==> config.mk <==
export PLATFORM = ihp-sg13g2
export DESIGN_NAME = seven_seg_mux_driver
export DESIGN_NICKNAME = d
export VERILOG_FILES = /design/src/rtl/seven_seg_pkg.sv /design/src/rtl/seven_seg_mux_driver_hex_to_7seg.sv /design/src/rtl/seven_seg_mux_driver.sv
export SDC_FILE = /design/constraint.sdc
export NUM_CORES = 1
export LEC_CHECK = 0
export BUFFER_PORTS_ARGS = -buffer_cell sg13g2_buf_4
export CAP_MARGIN = 20
export CORE_ASPECT_RATIO = 0.8
export CORE_MARGIN = 20
export CORE_UTILIZATION = 35
export CTS_BUF_LIST = sg13g2_buf_16
export DETAILED_ROUTE_END_ITERATION = 6
export PLACE_DENSITY = 0.6
export REMOVE_ABC_BUFFERS = 1
export SLEW_MARGIN = 20
export SYNTH_ARGS = -nofsm -noshare
export SYNTH_HDL_FRONTEND = slang
export SYNTH_SLANG_ARGS = --single-unit
==> constraint.sdc <==
create_clock -name clk -period 3.3 [get_ports clk]
set_input_delay 0.165 -clock clk [delete_from_list [all_inputs] [get_ports clk]]
set_output_delay 0.165 -clock clk [all_outputs]
set_load 0.02 [all_outputs]
==> src/rtl/seven_seg_pkg.sv <==
// Shared constants and hex decode table for the two-digit seven-segment driver.
// Segment vectors are active-low: a 0 bit lights the segment.
package seven_seg_pkg;

  localparam logic [6:0] SEG_OFF = 7'h7F;

  // Bit positions inside the segment vector
  localparam int SEG_A = 0;
  localparam int SEG_B = 1;
  localparam int SEG_C = 2;
  localparam int SEG_D = 3;
  localparam int SEG_E = 4;
  localparam int SEG_F = 5;
  localparam int SEG_G = 6;

  function automatic logic [6:0] hex_to_seg(input logic [3:0] nibble);
    logic [6:0] seg;
    case (nibble)
      4'h0: seg = 7'h40;
      4'h1: seg = 7'h79;
      4'h2: seg = 7'h24;
      4'h3: seg = 7'h30;
      4'h4: seg = 7'h19;
      4'h5: seg = 7'h12;
      4'h6: seg = 7'h02;
      4'h7: seg = 7'h78;
      4'h8: seg = 7'h00;
      4'h9: seg = 7'h10;
      4'hA: seg = 7'h08;
      4'hB: seg = 7'h03;
      4'hC: seg = 7'h46;
      4'hD: seg = 7'h21;
      4'hE: seg = 7'h06;
      default: seg = 7'h0E;
    endcase
    return seg;
  endfunction

endpackage

==> src/rtl/seven_seg_mux_driver_hex_to_7seg.sv <==
// Combinational hex nibble to active-low seven-segment decoder.
module hex_to_7seg
  import seven_seg_pkg::*;
(
  input  logic [3:0] nibble,
  output logic [6:0] seg
);

  assign seg = hex_to_seg(nibble);

endmodule

==> src/rtl/seven_seg_mux_driver.sv <==
// Two-digit time-multiplexed seven-segment driver with a double-buffered value.
// New values are only committed at a frame boundary so a frame never tears.
module seven_seg_mux_driver
  import seven_seg_pkg::*;
#(
  parameter int unsigned CLK_HZ     = 100_000_000,
  parameter int unsigned REFRESH_HZ = 1000
) (
  input  logic       clk,
  input  logic       rst,
  input  logic [7:0] i_value,
  input  logic       i_load,
  input  logic       i_blank_lz,
  input  logic       i_enable,
  output logic [6:0] o_digitalTube,
  output logic       o_sel,
  output logic       o_pending,
  output logic       o_frame_tick
);

  localparam int unsigned DIV = CLK_HZ / REFRESH_HZ;
  localparam int CW = (DIV >= 2) ? $clog2(DIV) : 1;

  generate
    if (DIV < 2) begin : g_div_check
      $error("seven_seg_mux_driver: CLK_HZ/REFRESH_HZ must be at least 2");
    end
  endgenerate

  logic [CW-1:0] cnt;
  logic [7:0]    display;
  logic [7:0]    pend_val;
  logic          tick;
  logic          boundary;
  logic          sel_nxt;
  logic [7:0]    disp_nxt;
  logic [3:0]    nibble_nxt;
  logic [6:0]    dec_seg;
  logic [6:0]    seg_nxt;

  assign tick     = (cnt == CW'(DIV - 1));
  assign boundary = tick & o_sel;

  // Segments are computed from the post-edge sel and display so the
  // digit switch and the new pattern land on the same edge.
  always_comb begin
    sel_nxt  = tick ? ~o_sel : o_sel;
    disp_nxt = display;
    if (boundary) begin
      if (i_load) begin
        disp_nxt = i_value;
      end else if (o_pending) begin
        disp_nxt = pend_val;
      end
    end
    nibble_nxt = sel_nxt ? disp_nxt[7:4] : disp_nxt[3:0];
  end

  hex_to_7seg u_dec (
    .nibble (nibble_nxt),
    .seg    (dec_seg)
  );

  always_comb begin
    seg_nxt = dec_seg;
    if (!i_enable) begin
      seg_nxt = SEG_OFF;
    end else if (sel_nxt && i_blank_lz && (disp_nxt[7:4] == 4'h0)) begin
      seg_nxt = SEG_OFF;
    end
  end

  always_ff @(posedge clk) begin
    if (rst) begin
      cnt           <= '0;
      o_sel         <= 1'b0;
      display       <= 8'h00;
      pend_val      <= 8'h00;
      o_pending     <= 1'b0;
      o_frame_tick  <= 1'b0;
      o_digitalTube <= SEG_OFF;
    end else begin
      cnt           <= tick ? '0 : cnt + CW'(1);
      o_sel         <= sel_nxt;
      display       <= disp_nxt;
      o_frame_tick  <= boundary;
      o_digitalTube <= seg_nxt;
      if (boundary) begin
        o_pending <= 1'b0;
      end else if (i_load) begin
        pend_val  <= i_value;
        o_pending <= 1'b1;
      end
    end
  end

endmodule

Yosys cells after proc, flatten, opt, wreduce, memory -nomap -nowiden
Memories as Yosys holds them, arrays and structs flattened. A register that Yosys moved wholly into a read port is not among the register bits.
Index checks and enable logic that the tools add are counted.

operators by class
  $add $sub $neg = 1
  magnitude comparators = 0
  divide/modulo/power cells = 0
  equal/unequal tests = 1
  reduce and logical (&&, ||, !) cells = 7
  multiply operators = 0
  multiplexer cells = 5
  shifts and indexed selects = 0
  bitwise operators = 4

operators by type and width
  kind                   number
  $mux 8                 3
  $add 17x1->17 const B  1
  $eq 17x17->1 const B   1
  $logic_not 4->1        1
  $mux 4                 1
  $reduce_or 2->1        2
  $not 1->1              3
  $reduce_or 3->1        1
  $logic_and 1x1->1      2
  $reduce_and 2->1       1
  $and 1x1->1            1
  $mux 1                 1

storage, ports and cells
  bits in registers = 36
  output and inout bits = 10
  bits in latches = 0
  word-level logic and storage cells = 25
  memories kept = 1
  memory bits (writable) = 0
  input bits = 13
  memory bits (read-only) = 112

memory list
  name              words  bits a word  rd ports  clocked after memory_dff  wr ports  line                 RTL
  (name not given)  16     7            1         1                         0         seven_seg_pkg.sv:18  case (nibble)

Depth between registers and ports, before layout
Gate-level depths: netlist (run 1).

  word-level depth = 6
  depth in mapped cells = 11
  gate-level depth less buffers = 9

Modules after synthesis
A second synthesis (run 1) with hierarchy kept.

second synthesis, totals
  cell total of the unflattened synthesis = 268
  area total of the unflattened synthesis = 4320.0 µm²

by module, submodules not included
  module                seq. area each (µm²)  instances  area each (µm²)  cells each
  seven_seg_mux_driver  2106.5                1          3877.3           229
  hex_to_7seg           0.0                   1          442.6            39

Least setup slack after synthesis (run 1)
Ideal clock, no wire load.

  kind = register to register
  start point = reg cnt[0]
  end point = reg o_digitalTube[0]
  setup slack = 1586 ps
  buffers on the path = 2
  data required time = 3176 ps
  stages on the path, launching flop included = 12
  clock period less this slack = 1714 ps
  setup time = 124 ps
  data arrival time = 1589 ps
  path through = dfrbpq_1 > nand4_1 > nor4_1 > and4_1 > buf_8 > mux2_1 > o21ai_1 > and2_1 > buf_4 > nor2_1 > a221oi_1 > o21ai_1

between the ends
  word-level cells in the longest chain between the ends = 6
  elaborated cells on any way between the ends = 9
  those cells by class = 1 x eq/ne; 3 x mux; 1 x bitwise; 4 x reduce/logical

RTL lines
  what                              line                        RTL
  start: declaration                seven_seg_mux_driver.sv:30  logic [CW-1:0] cnt;
  start signal: assignment          seven_seg_mux_driver.sv:83  cnt <= tick ? '0 : cnt + CW'(1);
  $eq 17x17->1 (*)                  seven_seg_mux_driver.sv:41  assign tick = (cnt == CW'(DIV - 1));
  $and 1x1->1                       seven_seg_mux_driver.sv:42  assign boundary = tick & o_sel;
  $mux 8                            seven_seg_mux_driver.sv:49  if (boundary) begin
  $logic_not 4->1                   seven_seg_mux_driver.sv:68  end else if (sel_nxt && i_blank_lz && (disp_nxt[7:4] == 4'h0)) begin
  $logic_and 1x1->1                 seven_seg_mux_driver.sv:68
  $reduce_or 3->1 (no source line)  --
  end: declaration                  seven_seg_mux_driver.sv:15  output logic [6:0] o_digitalTube,

Every way passes the cells marked *; elsewhere a longest branch is shown, timed or not.
A chain may end at the register's enable or synchronous reset.

Worst setup path after layout (run 1)
  start point = reg cnt[0]
  end point = reg o_digitalTube[3]

The elaborated chain is that of the path after synthesis.

==> results of run 1 <==
[kinds of logic after synthesis]
family                 synth area share [%]
other                                0.1687
flip-flops                            48.97
multiplexers                          1.687
AO/OA/AOI/OAI                         9.237
buffers and inverters                 4.639
AND/OR/NAND/NOR                       28.55
XOR/XNOR                              6.748
[path summary, 6_finish.rpt]
check / from / end / slack, ns
setup / recovery: cnt[0] / o_digitalTube[3] / 1.26
hold / removal: i_value[0] / pend_val[0] / 0.18
setup reg to reg: cnt[0] / o_digitalTube[3] / 1.26
hold reg to reg: pend_val[7] / pend_val[7] / 0.30
[sequential cells by signal, summed over array words and instances (netlist names)]
name and cells:
o_pending 1, display 8, o_sel 1, o_frame_tick 1
o_digitalTube 7, pend_val 8, cnt 17
[worst max-delay path, stage by stage, from the launching register on]
cell             delay [ns]
sg13g2_dfrbpq_1        0.23
sg13g2_nand4_1         0.19
sg13g2_nor4_1          0.21
sg13g2_and3_1          0.19
sg13g2_buf_1           0.16
sg13g2_xnor2_1         0.24
sg13g2_nand2_1         0.10
sg13g2_o21ai_1         0.08
sg13g2_buf_1           0.21
sg13g2_xnor2_1         0.11
sg13g2_a221oi_1        0.14
sg13g2_o21ai_1         0.06
[power by group]
| group | internal, W | total (W) | switching [W] |
|---|---|---|---|
| combinational | 0.0000214 | 0.0000482 | 0.0000268 |
| clock | 0.000400 | 0.000567 | 0.000167 |
| sequential | 0.000713 | 0.000719 | 0.00000528 |
| total | 0.00113 | 0.00133 | 0.000199 |
[area by class of cell]
cell class	count	area, um2	area share, %
multi-input cells	207	1989	37.72
flip-flops and latches	43	2107	39.95
repair buffers	32	391.9	7.433
clock inverters	5	27.22	0.5162
inverters	7	38.10	0.7226
clock buffers	9	408.2	7.743
tie cells	43	312.1	5.919
[through the flow]
step | std cells | area [um2] | utilization (%) | setup WS, ns
6_report | 346 | 5273 | 45.23 | 1.260
5_1_grt | 346 | 5273 | 45.23 | 1.094
4_1_cts | 346 | 5273 | 45.23 | 1.261
3_5_place_dp | 332 | 4837 | 41.49 | 1.272
3_3_place_gp | 332 | 4837 | 41.49 | 1.297
2_1_floorplan | 300 | 4445 | - | 1.427
[cell usage in the layout, fill, tap and decap left out]
master and count:
sg13g2_or2_2 1, sg13g2_nand2_2 2, sg13g2_nor4_1 4, sg13g2_nand3_1 13, sg13g2_xnor2_1 15, sg13g2_nand3b_1 5
sg13g2_xor2_1 5, sg13g2_and4_1 4, sg13g2_a21oi_1 16, sg13g2_and3_1 1, sg13g2_mux2_1 4, sg13g2_buf_4 22
sg13g2_nand2_1 36, sg13g2_a21oi_2 2, sg13g2_nor2_2 1, sg13g2_or2_1 13, sg13g2_nor2_1 38, sg13g2_inv_1 12
sg13g2_and2_1 8, sg13g2_nor2b_1 3, sg13g2_tiehi 43, sg13g2_buf_1 10, sg13g2_dfrbpq_1 43, sg13g2_nand4_1 4
sg13g2_nand2b_1 6, sg13g2_buf_16 9, sg13g2_a221oi_1 3, sg13g2_o21ai_1 17, sg13g2_a21o_1 2, sg13g2_nor3_1 4
[routing by layer]
metal	wire [um]	up-vias
Metal5	0	-
Metal2	3459	787
Metal1	-	1038
Metal4	48	0
Metal3	3373	16
==> run summary, run 1 <==
The number of antenna cells inserted came out at 0. The count of vias placed by the detailed router came out at 1,841. Among all cell types in the netlist, the one instantiated most often is sg13g2_dfrbpq_1.

STA classifies the critical path startpoint as a flop. The run finished with clean final reports. Measured against its own limit, the worst slew margin works out to 86.28%. In the finished design, the share of the clock period the worst path needs comes to 61.82%. The netlist uses 31 different library cells. TritonCTS created 9 clock buffers.

The post-detailed-placement half-perimeter wirelength is 5289 um. The largest total area in the synthesized netlist belongs to sg13g2_dfrbpq_1. The worst hold slack after final layout is 0.1772 ns.

The depth of the worst register-to-register path came out at 11. The max-capacitance violation count came out at 0. The vertical die dimension came out at 139.2 um. Of all nets on the critical path, the largest fanout is 8. The worst path in the final design needs a cycle of 2.040 ns, including I/O delays and setup. The routed length per instance came out at 19.89 um. Static timing analysis puts the maximum clock frequency at 0.4902 GHz. The overall track demand over capacity in global routing is 4.349%.

The largest clock skew in the final design came out at 0.002725 ns. Pin placement for this block handled 23 I/O pins. The largest vdd supply drop came out at 4544 uV.

In the routed design, unresolved DRC markers number 0. The number of max-fanout violations in the final report came to 0. The number of cells upsized or downsized after cts is 0. Clock tree synthesis found a total of 43 sinks. The max-slew violation count is 0.

The first-pass GRT wire length came out at 11,040 um. The total power is 0.001334 W. A synthesized cell averages 15.93 um2. The total count of hold-check failures in the final report was 0. The portion of synthesized cell area occupied by the leading cell type came out at 48.97%. After synthesis, the most frequently instantiated cells are 43 x sg13g2_dfrbpq_1, 38 x sg13g2_nor2_1, 36 x sg13g2_nand2_1. The cell area after synthesis came out at 4302 um2.

The flop and latch count out of synthesis is 43. Metal2 is the most crowded layer. Compared with the post-synthesis result, the final layout area differs by 22.56%. The slew of the pin with the lowest slew margin came out at 0.3440 ns. Counting along the longest clock path gives a buffer depth of 2.

The number of input and output port buffers inserted is 22. The number of filler instances in the final layout came out at 708. The share of layout cells above drive strength 1 is 10.69%. The pre-antenna-repair detailed-routing pass consisted of 4 iterations. The number of buffers inserted for hold repair after clock tree synthesis came out at 0. For this run, global-route usage on Metal2 was measured as 9.504%.

The final setup TNS came out at 0 ns. By startpoint and endpoint, the worst setup path is classified as flop to flop. For the worst-skew pair, the clock arrives at the later sink with an insertion delay of 0.16 ns.

Setup violations remaining at the end of the flow were counted as 0. The static power due to leakage came out at 423.5 nW. The root buffer cell is sg13g2_buf_16. For this run, the leading register cell type out of synthesis is sg13g2_dfrbpq_1. Entering global routing, the biggest net connects 9 pins. The effective utilization at floorplan is 36.90%. At the end of the flow, the number of nets in the layout was 356. Power spread over the standard cell area amounts to 253.0 nW/um2. The via count of the first global-routing pass came out at 1,960. The worst hold path passes through 3 cells.

The fraction of the yosys area taken by sequential cells is 48.97%. The die footprint is 22,820 um2. The number of instances in the synthesized netlist came out at 270.

The yosys synthesis warning count is 1. The standard-cell row count came out at 25. The routed via count divided by cell count came out at 5.321. The total number of H-tree levels came out at 3.

The final weighted congestion of routability-driven global placement is 0.4685. The global-route congestion overflow total came out at 0. The area of the core is 11,660 um2. The number of setup buffers added after CTS is 0. The well-tap cell count came out at 0. The Metal4 global-route usage is 0%. The clock-pin slew of the registers on the worst-case setup and hold paths is 0.02 ns. The antenna violation net count after detailed routing is 0. The total wire length is 6881 um. Data arrives at the worst endpoint at 2.08 ns. TritonCTS built the clock tree.

The fraction of Metal3 tracks used by global routing is 8.012%. The number of antenna violations at the first check in global routing came out at 0. Yosys attributes the largest share of cell area to sg13g2_dfrbpq_1 49%, sg13g2_nor2_1 6.4%, sg13g2_nand2_1 6.1%, sg13g2_xnor2_1 5.1%, sg13g2_o21ai_1 3.6%. The data required time of the worst path came out at 3.34 ns. The path class of the tightest hold or removal check is input port to flop. The number of DRC markers in iteration 0 came out at 81. Setup repair after global routing left no endpoint under its margin. The worst setup path is captured at a flop. The die boundary width came out at 164.0 um.
Note: power is estimated with default switching activity, not from simulation.
==> run 2, diff against run 1 <==
- PLACE_DENSITY: 0.6 -> 0.62
- clock period: 3.3 -> 1.76 ns (I/O delays scaled with it)
==> run 2 against run 1 <==
Wire length increased by 11%. Fmax increased by 18%. Cell area increased by 7.3%. Clock skew increased by 0.0010 ns. Register-to-register slack got worse by 1.2 ns. Clock power increased by 89%. Combinational power increased by 100%. Critical path depth unchanged.
==> run summary, run 2 (synthesized netlist as in run 1, its figures left out) <==
The detailed-router iteration count before antenna repair came out at 5 (+1). The number of max-fanout violations in the final report is 0 (unchanged). TritonCTS built the clock tree.

The root buffer cell is sg13g2_buf_16. The area used by sequential logic in the layout is 2107 um2 (unchanged). The area growth from synthesis to layout came out at 31.55%. The maximum fanout count along the critical path came out at 7 (-1). The post-placement cell area came out at 5059 um2 (+4.6%). The post-detailed-placement half-perimeter wirelength came out at 5685 um (+7.5%). The multi-input combinational cell area came out at 2021 um2 (+1.6%). The timing-limited maximum frequency came to 0.5805 GHz (+18%). The nature of the critical path startpoint is a flop. The final cell area excluding filler cells is 5659 um2 (+7.3%). The area of the core was 11,660 um2 (unchanged).

The number of DRC markers in iteration 0 came out at 131 (+62%). The number of buffers created by CTS was 9 (unchanged). The die footprint was 22,820 um2 (unchanged). The largest registers in the layout are cnt: 17 flops, display: 8 flops, pend_val: 8 flops. The number of filler instances in the final layout is 706 (-0.28%). The capture instance of the worst register-to-register path is o_digitalTube[0].

The number of antenna cells inserted is 0 (unchanged). The final weighted congestion of routability-driven global placement was 0.4763 (+1.7%). The number of antenna violations at the first check in global routing is 0 (unchanged). Following the worst setup path forward leads to its endpoint at o_digitalTube[0]. The worst register-to-register path begins at cnt[10]. The data arrival time of the critical path was 1.76 ns (-0.32 ns). The global-route congestion overflow total is 0 (unchanged). The share of the clock period used by the worst path after layout was 97.88% (+36 points). The power density over cell area is 443.1 nW/um2 (+75%). The worst setup path is captured at a flop. In the layout the commonest cells are 44 x sg13g2_buf_1, 43 x sg13g2_dfrbpq_1, 43 x sg13g2_tiehi.

The flip-flop count of the largest register after layout is 17 (unchanged). The largest vdd supply drop came out at 17,550 uV (+290%). The worst setup path is of the flop to flop kind. The routed length per instance came out at 19.65 um (-1.2%). The overall track demand over capacity in global routing came to 4.554% (+0.20 points). The slew of the pin with the lowest slew margin came out at 0.3258 ns (-0.01826 ns).

The static power due to leakage came out at 403.6 nW (-4.7%). The class of the most critical hold timing path is input port to flop. The total wire length is 7642 um (+11%).

The I/O pin count came out at 23 (unchanged). The clock-pin slew of the registers on the worst-case setup and hold paths is 0.02 ns (about the same). The number of buffers inserted for hold repair after clock tree synthesis is 0 (unchanged). The total number of H-tree levels came out at 3 (unchanged). The setup slack on the worst flop-to-flop path is 0.04 ns (-1.22 ns). The max-capacitance violation count was 0 (unchanged).

The maximum buffer depth of the clock tree came to 2 (unchanged). The remaining max-slew budget at the tightest pin was 87.01% (+0.73 points). The total count of hold-check failures in the final report came out at 0 (unchanged). The run finished with clean final reports. The routed via count divided by cell count came out at 5.278 (-0.81%). The clock latency at the later pin of the worst-skew pair is 0.16 ns (about the same).

The worst hold slack after final layout was 0.08003 ns (-0.09719 ns). The total power was 0.002508 W (+88%). The number of sinks handled by clock tree synthesis is 43 (unchanged). Counting flops per register, the top entry is cnt. The post-route minimum period came out at 1.723 ns (-0.3175 ns). The share of layout cells above drive strength 1 was 13.88% (+3.2 points). The count of vias placed by the detailed router came out at 2,053 (+12%). The via count of the first global-routing pass came out at 2,142 (+9.3%).

Setup repair after global routing could not meet its margin everywhere. The number of nets in the layout was 399 (+12%). The maximum number of pins on one net before global-route repair came to 9 (unchanged). The antenna violation net count after detailed routing is 0 (unchanged). The number of input and output port buffers inserted was 22 (unchanged). The standard-cell row count is 25 (unchanged). Tracing the worst setup path back leads to its startpoint at cnt[10].

The vertical die dimension came out at 139.2 um (unchanged). The largest clock skew in the final design is 0.003753 ns (+0.001028 ns). The first-pass GRT wire length came out at 11,780 um (+6.7%). The die boundary width came out at 164.0 um (unchanged). The effective utilization at floorplan is 36.90% (unchanged). The final number of setup-violating endpoints came out at 0 (unchanged).

The max-slew violation count came to 0 (unchanged). The total DRC errors in the routed layout is 0 (unchanged). The leading cell type in the layout, fill and taps excluded is sg13g2_buf_1. The data required time of the worst path was 1.80 ns (-1.54 ns).

The well-tap cell count is 0 (unchanged). The depth of the worst register-to-register path is 11 (unchanged).
-- run 2: cell count changes in the layout (fill, tap and decap cells not counted), moves of 2 or more --
cell / change
sg13g2_buf_1: +34
sg13g2_and4_2: +2
sg13g2_buf_4: +2
sg13g2_and2_2: +2
sg13g2_nor4_2: +2
sg13g2_and4_1: -2
sg13g2_buf_2: +6
sg13g2_nor4_1: -2
sg13g2_and2_1: -2
-- run 2: final cells by class --
type,instances,share of cell area (%)
clock buffers,9,7.214
clock inverters,5,0.4809
inverters,7,0.6733
multi-input cells,207,35.72
flip-flops and latches,43,37.22
tie cells,43,5.515
repair buffers,75,13.18
-- run 2: what timing repair did --
item | 4_1_cts | 5_1_grt
setup buffers | 8 | 7
gates resized for setup | 4 | 10
endpoints found under the setup margin | 7 | 9
pin swaps | 5 | 11
endpoints found under the hold margin | 0 | 0
-- run 2: through the flow --
stage / util [%] / instances / setup WS (ns) / TNS, ns
final: 48.54 / 389 / 0.03740 / 0
after detailed placement: 43.39 / 360 / -0.07782 / -0.3647
after global routing: 48.54 / 389 / -0.09976 / -0.5204
after global placement: 43.39 / 360 / -0.00003364 / -0.00003364
after floorplan: - / 300 / -0.1134 / -0.5221
after CTS: 47.78 / 382 / 0.001513 / 0
-- run 2: worst min path at each step --
| stage | startpoint | to | slack, ns | depth (start not counted) |
|---|---|---|---|---|
| CTS | rst | display[2] | 0.07 | 2 |
| finish | rst | display[2] | 0.08 | 2 |
| global placement | rst | display[2] | 0.25 | 2 |
| global route | rst | display[2] | 0.07 | 2 |
| detailed placement | rst | display[2] | 0.25 | 2 |
| floorplan | rst | pend_val[0] | 0.14 | 1 |
-- run 2: worst max-delay path: stages, from the launching register on --
cell,delay [ns]
sg13g2_dfrbpq_1,0.19
sg13g2_nand2_1,0.15
sg13g2_nor4_2,0.16
sg13g2_and4_2,0.26
sg13g2_mux2_1,0.19
sg13g2_o21ai_1,0.13
sg13g2_buf_1,0.11
sg13g2_nand2_2,0.08
sg13g2_buf_2,0.11
sg13g2_nand2_1,0.06
sg13g2_mux2_1,0.12
sg13g2_o21ai_1,0.05
-- run 2: where the power goes --
part / switching (W) / internal (W)
clock network: 0.000316 / 0.000750
registers: 0.00000722 / 0.00134
logic: 0.0000550 / 0.0000417
-- run 2: routing by layer --
metal   vias to the layer above  wire (um)  GRT usage (%)  part of all wire (%)
Metal3                       40       3508          8.105                    46
Metal2                      880       3950          10.31                    52
Metal5                        -         11              0                  0.14
Metal1                     1131          -              -                     -
Metal4                        2        172              0                   2.3
==> run 3, diff against run 2 <==
- RECOVER_POWER: not set -> 100
==> run 3 against run 2 <==
Combinational power is 5.7% lower. Fmax down 0.24%. Flip-flop and latch count did not move. Total power is 0.22% lower. Largest cell class unchanged. Clock power about the same. Count of clock-buffer cells in the layout unchanged. Core utilization down 0.56 points. Non-clock buffer count is the same. Sequential share of layout area up 0.43 points. Worst hold slack barely moved.
==> run summary, run 3 (synthesized netlist as in run 1, its figures left out) <==
The standard-cell row count came out at 25 (unchanged). The number of nets in the layout came out at 399 (unchanged). The critical path endpoint category is a flop.

The critical path startpoint is cnt[10]. The post-detailed-placement half-perimeter wirelength is 5685 um (unchanged). The first-pass GRT wire length came out at 11,780 um (unchanged). The remaining max-slew budget at the tightest pin came out at 86.99% (about the same). The origin of the critical flop-to-flop path is cnt[10]. The type of the worst setup path is flop to flop. The proportion of power drawn by flip-flops and latches came out at 53.7% (about the same). The number of antenna violations at the first check in global routing is 0 (unchanged). The switching part of the total is 15.09% (+0.024 points). The number of buffers created by CTS is 9 (unchanged). The maximum fanout count along the critical path came out at 7 (unchanged).

The via count of the first global-routing pass came to 2,142 (unchanged). The antenna violation net count after detailed routing came out at 0 (unchanged). The run finished with clean final reports. The die boundary width is 164.0 um (unchanged). The well-tap cell count came out at 0 (unchanged). The detailed-router iteration count before antenna repair is 5 (unchanged). The total count of hold-check failures in the final report came out at 0 (unchanged). The nature of the critical path startpoint is a flop. The share of layout cells above drive strength 1 was 11.57% (-2.3 points).

The clock latency at the later pin of the worst-skew pair is 0.16 ns (about the same). The die footprint was 22,820 um2 (unchanged). The worst hold slack after final layout is 0.07988 ns (-0.0001508 ns). The largest vdd supply drop is 7390 uV (-58%). The total internal power is 0.002124 W (-0.25%). The slew of the pin with the lowest slew margin is 0.3263 ns (+0.0005238 ns). The setup slack on the worst flop-to-flop path is 0.03 ns (about the same). The static power due to leakage came to 405.6 nW (+0.50%).

The number of buffers inserted for hold repair after clock tree synthesis came out at 0 (unchanged). The max-slew violation count was 0 (unchanged). The total number of H-tree levels is 3 (unchanged). The number of max-fanout violations in the final report came out at 0 (unchanged). The post-route minimum period came out at 1.727 ns (+0.004121 ns).

The total wire length is 7648 um (about the same). The area of the core came out at 11,660 um2 (unchanged). The power density over cell area is 447.3 nW/um2 (+0.94%). The depth of the worst register-to-register path came out at 10 (-1). The combinational share of power came out at 3.6% (-0.3 points). The number of DRC markers in iteration 0 came out at 102 (-22%). The max-capacitance violation count came out at 0 (unchanged). The number of input and output port buffers inserted came out at 22 (unchanged). The largest clock skew in the final design is 0.003791 ns (+0.00003809 ns). The clock-pin slew of the registers on the worst-case setup and hold paths came out at 0.02 ns (about the same). The area growth from synthesis to layout is 30.03%. The number of antenna cells inserted was 0 (unchanged). The largest registers in the layout are cnt: 17 flops, display: 8 flops, pend_val: 8 flops. The share of total power in the clock network came to 42.6% (about the same).

The flip-flop count of the largest register after layout was 17 (unchanged). The share of the clock period used by the worst path after layout is 98.11% (+0.23 points). The maximum number of pins on one net before global-route repair is 9 (unchanged). In this run the critical register-to-register path is captured at o_digitalTube[0]. The net switching power of the design is 0.0003777 W (about the same).

The maximum buffer depth of the clock tree came out at 2 (unchanged). cnt holds more flip-flops than any other register. The number of filler instances in the final layout is 713 (+0.99%).

The vertical die dimension is 139.2 um (unchanged). TritonCTS built the clock tree. The effective utilization at floorplan came to 36.90% (unchanged).

In the layout the commonest cells are 53 x sg13g2_buf_1, 43 x sg13g2_dfrbpq_1, 43 x sg13g2_tiehi. The data required time of the worst path is 1.80 ns (about the same). The I/O pin count is 23 (unchanged).

The global-route congestion overflow total came to 0 (unchanged). The worst hold path depth is 2 (unchanged). Setup repair after global routing could not meet its margin everywhere. The tree is rooted in a sg13g2_buf_16. The routed length per instance came out at 19.66 um (about the same).

The final number of setup-violating endpoints came to 0 (unchanged). The number of sinks handled by clock tree synthesis came out at 43 (unchanged). The final weighted congestion of routability-driven global placement is 0.4763 (unchanged). The overall track demand over capacity in global routing is 4.554% (unchanged). The total DRC errors in the routed layout came out at 0 (unchanged).

The tightest min-delay check is of the input port to flop type. The timing-limited maximum frequency came out at 0.5791 GHz (-0.24%). The leading cell type in the layout, fill and taps excluded is sg13g2_buf_1. The count of vias placed by the detailed router is 2,054 (+0.049%). The data arrival time of the critical path came out at 1.76 ns (about the same). In this run the worst setup path terminates at o_digitalTube[0]. The routed via count divided by cell count is 5.280 (about the same). The final setup TNS is 0 ns (unchanged).
## run 3: cell types whose count changed in the layout (fill, tap and decap cells not counted)
cell,previous run,this run
sg13g2_buf_1,44,53
sg13g2_buf_4,24,15
## run 3: layer usage
metal,vias to the layer above,share of wire (%),routed length [um],global-route usage [%]
Metal4,4,2.2,167,0
Metal5,-,0.16,12,0
Metal3,38,46,3517,8.105
Metal1,1132,-,-,-
Metal2,880,52,3951,10.31
## run 3: worst min path at each step
stage / slack [ns] / end / startpoint
6_report: 0.08 / display[2] / rst
5_1_grt: 0.07 / display[2] / rst
4_1_cts: 0.07 / display[2] / rst
3_5_place_dp: 0.25 / display[2] / rst
3_3_place_gp: 0.25 / display[2] / rst
2_1_floorplan: 0.14 / pend_val[0] / rst
## run 3: power by group through the flow
stage	registers [W]	logic [W]	clock network (W)
3_5_place_dp	0.00135	0.0000964	0
3_3_place_gp	0.00135	0.0000958	0
2_1_floorplan	0.00136	0.0000393	0
4_1_cts	0.00134	0.0000968	0.00108
6_report	0.00134	0.0000913	0.00107
5_1_grt	0.00134	0.000103	0.00112
## run 3: per-stage QoR
step,instance area (um2),cells,power (W),util [%],worst slack [ns]
5_1_grt,5594,389,0.002567,47.98,-0.09976
3_5_place_dp,5059,360,0.001450,43.39,-0.07782
4_1_cts,5570,382,0.002526,47.78,0.001513
6_report,5594,389,0.002502,47.98,0.03327
2_1_floorplan,4445,300,0.001399,-,-0.1134
3_3_place_gp,5059,360,0.001449,43.39,-0.00003364
## run 3: cell type report
class | count | area (um2) | share of cell area [%]
flip-flops and latches | 43 | 2107 | 37.66
multi-input cells | 207 | 2021 | 36.13
repair buffers | 75 | 680.4 | 12.16
clock buffers | 9 | 408.2 | 7.298
tie cells | 43 | 312.1 | 5.579
inverters | 7 | 38.10 | 0.6812
clock inverters | 5 | 27.22 | 0.4865
## run 3: timing repair
action                     4_1_cts  5_1_grt
setup endpoints to repair        7        9
resized for setup                4       10
setup buffers                    8        7
pin swaps                        5       11
## run 3: critical path: stages, from the launching register on
cell             delay, ns
sg13g2_dfrbpq_1       0.19
sg13g2_nand2_1        0.15
sg13g2_nor4_2         0.16
sg13g2_and4_2         0.26
sg13g2_nand3_1        0.11
sg13g2_and4_1         0.12
sg13g2_o21ai_1        0.16
sg13g2_buf_8          0.12
sg13g2_buf_4          0.10
sg13g2_mux2_1         0.17
sg13g2_o21ai_1        0.08
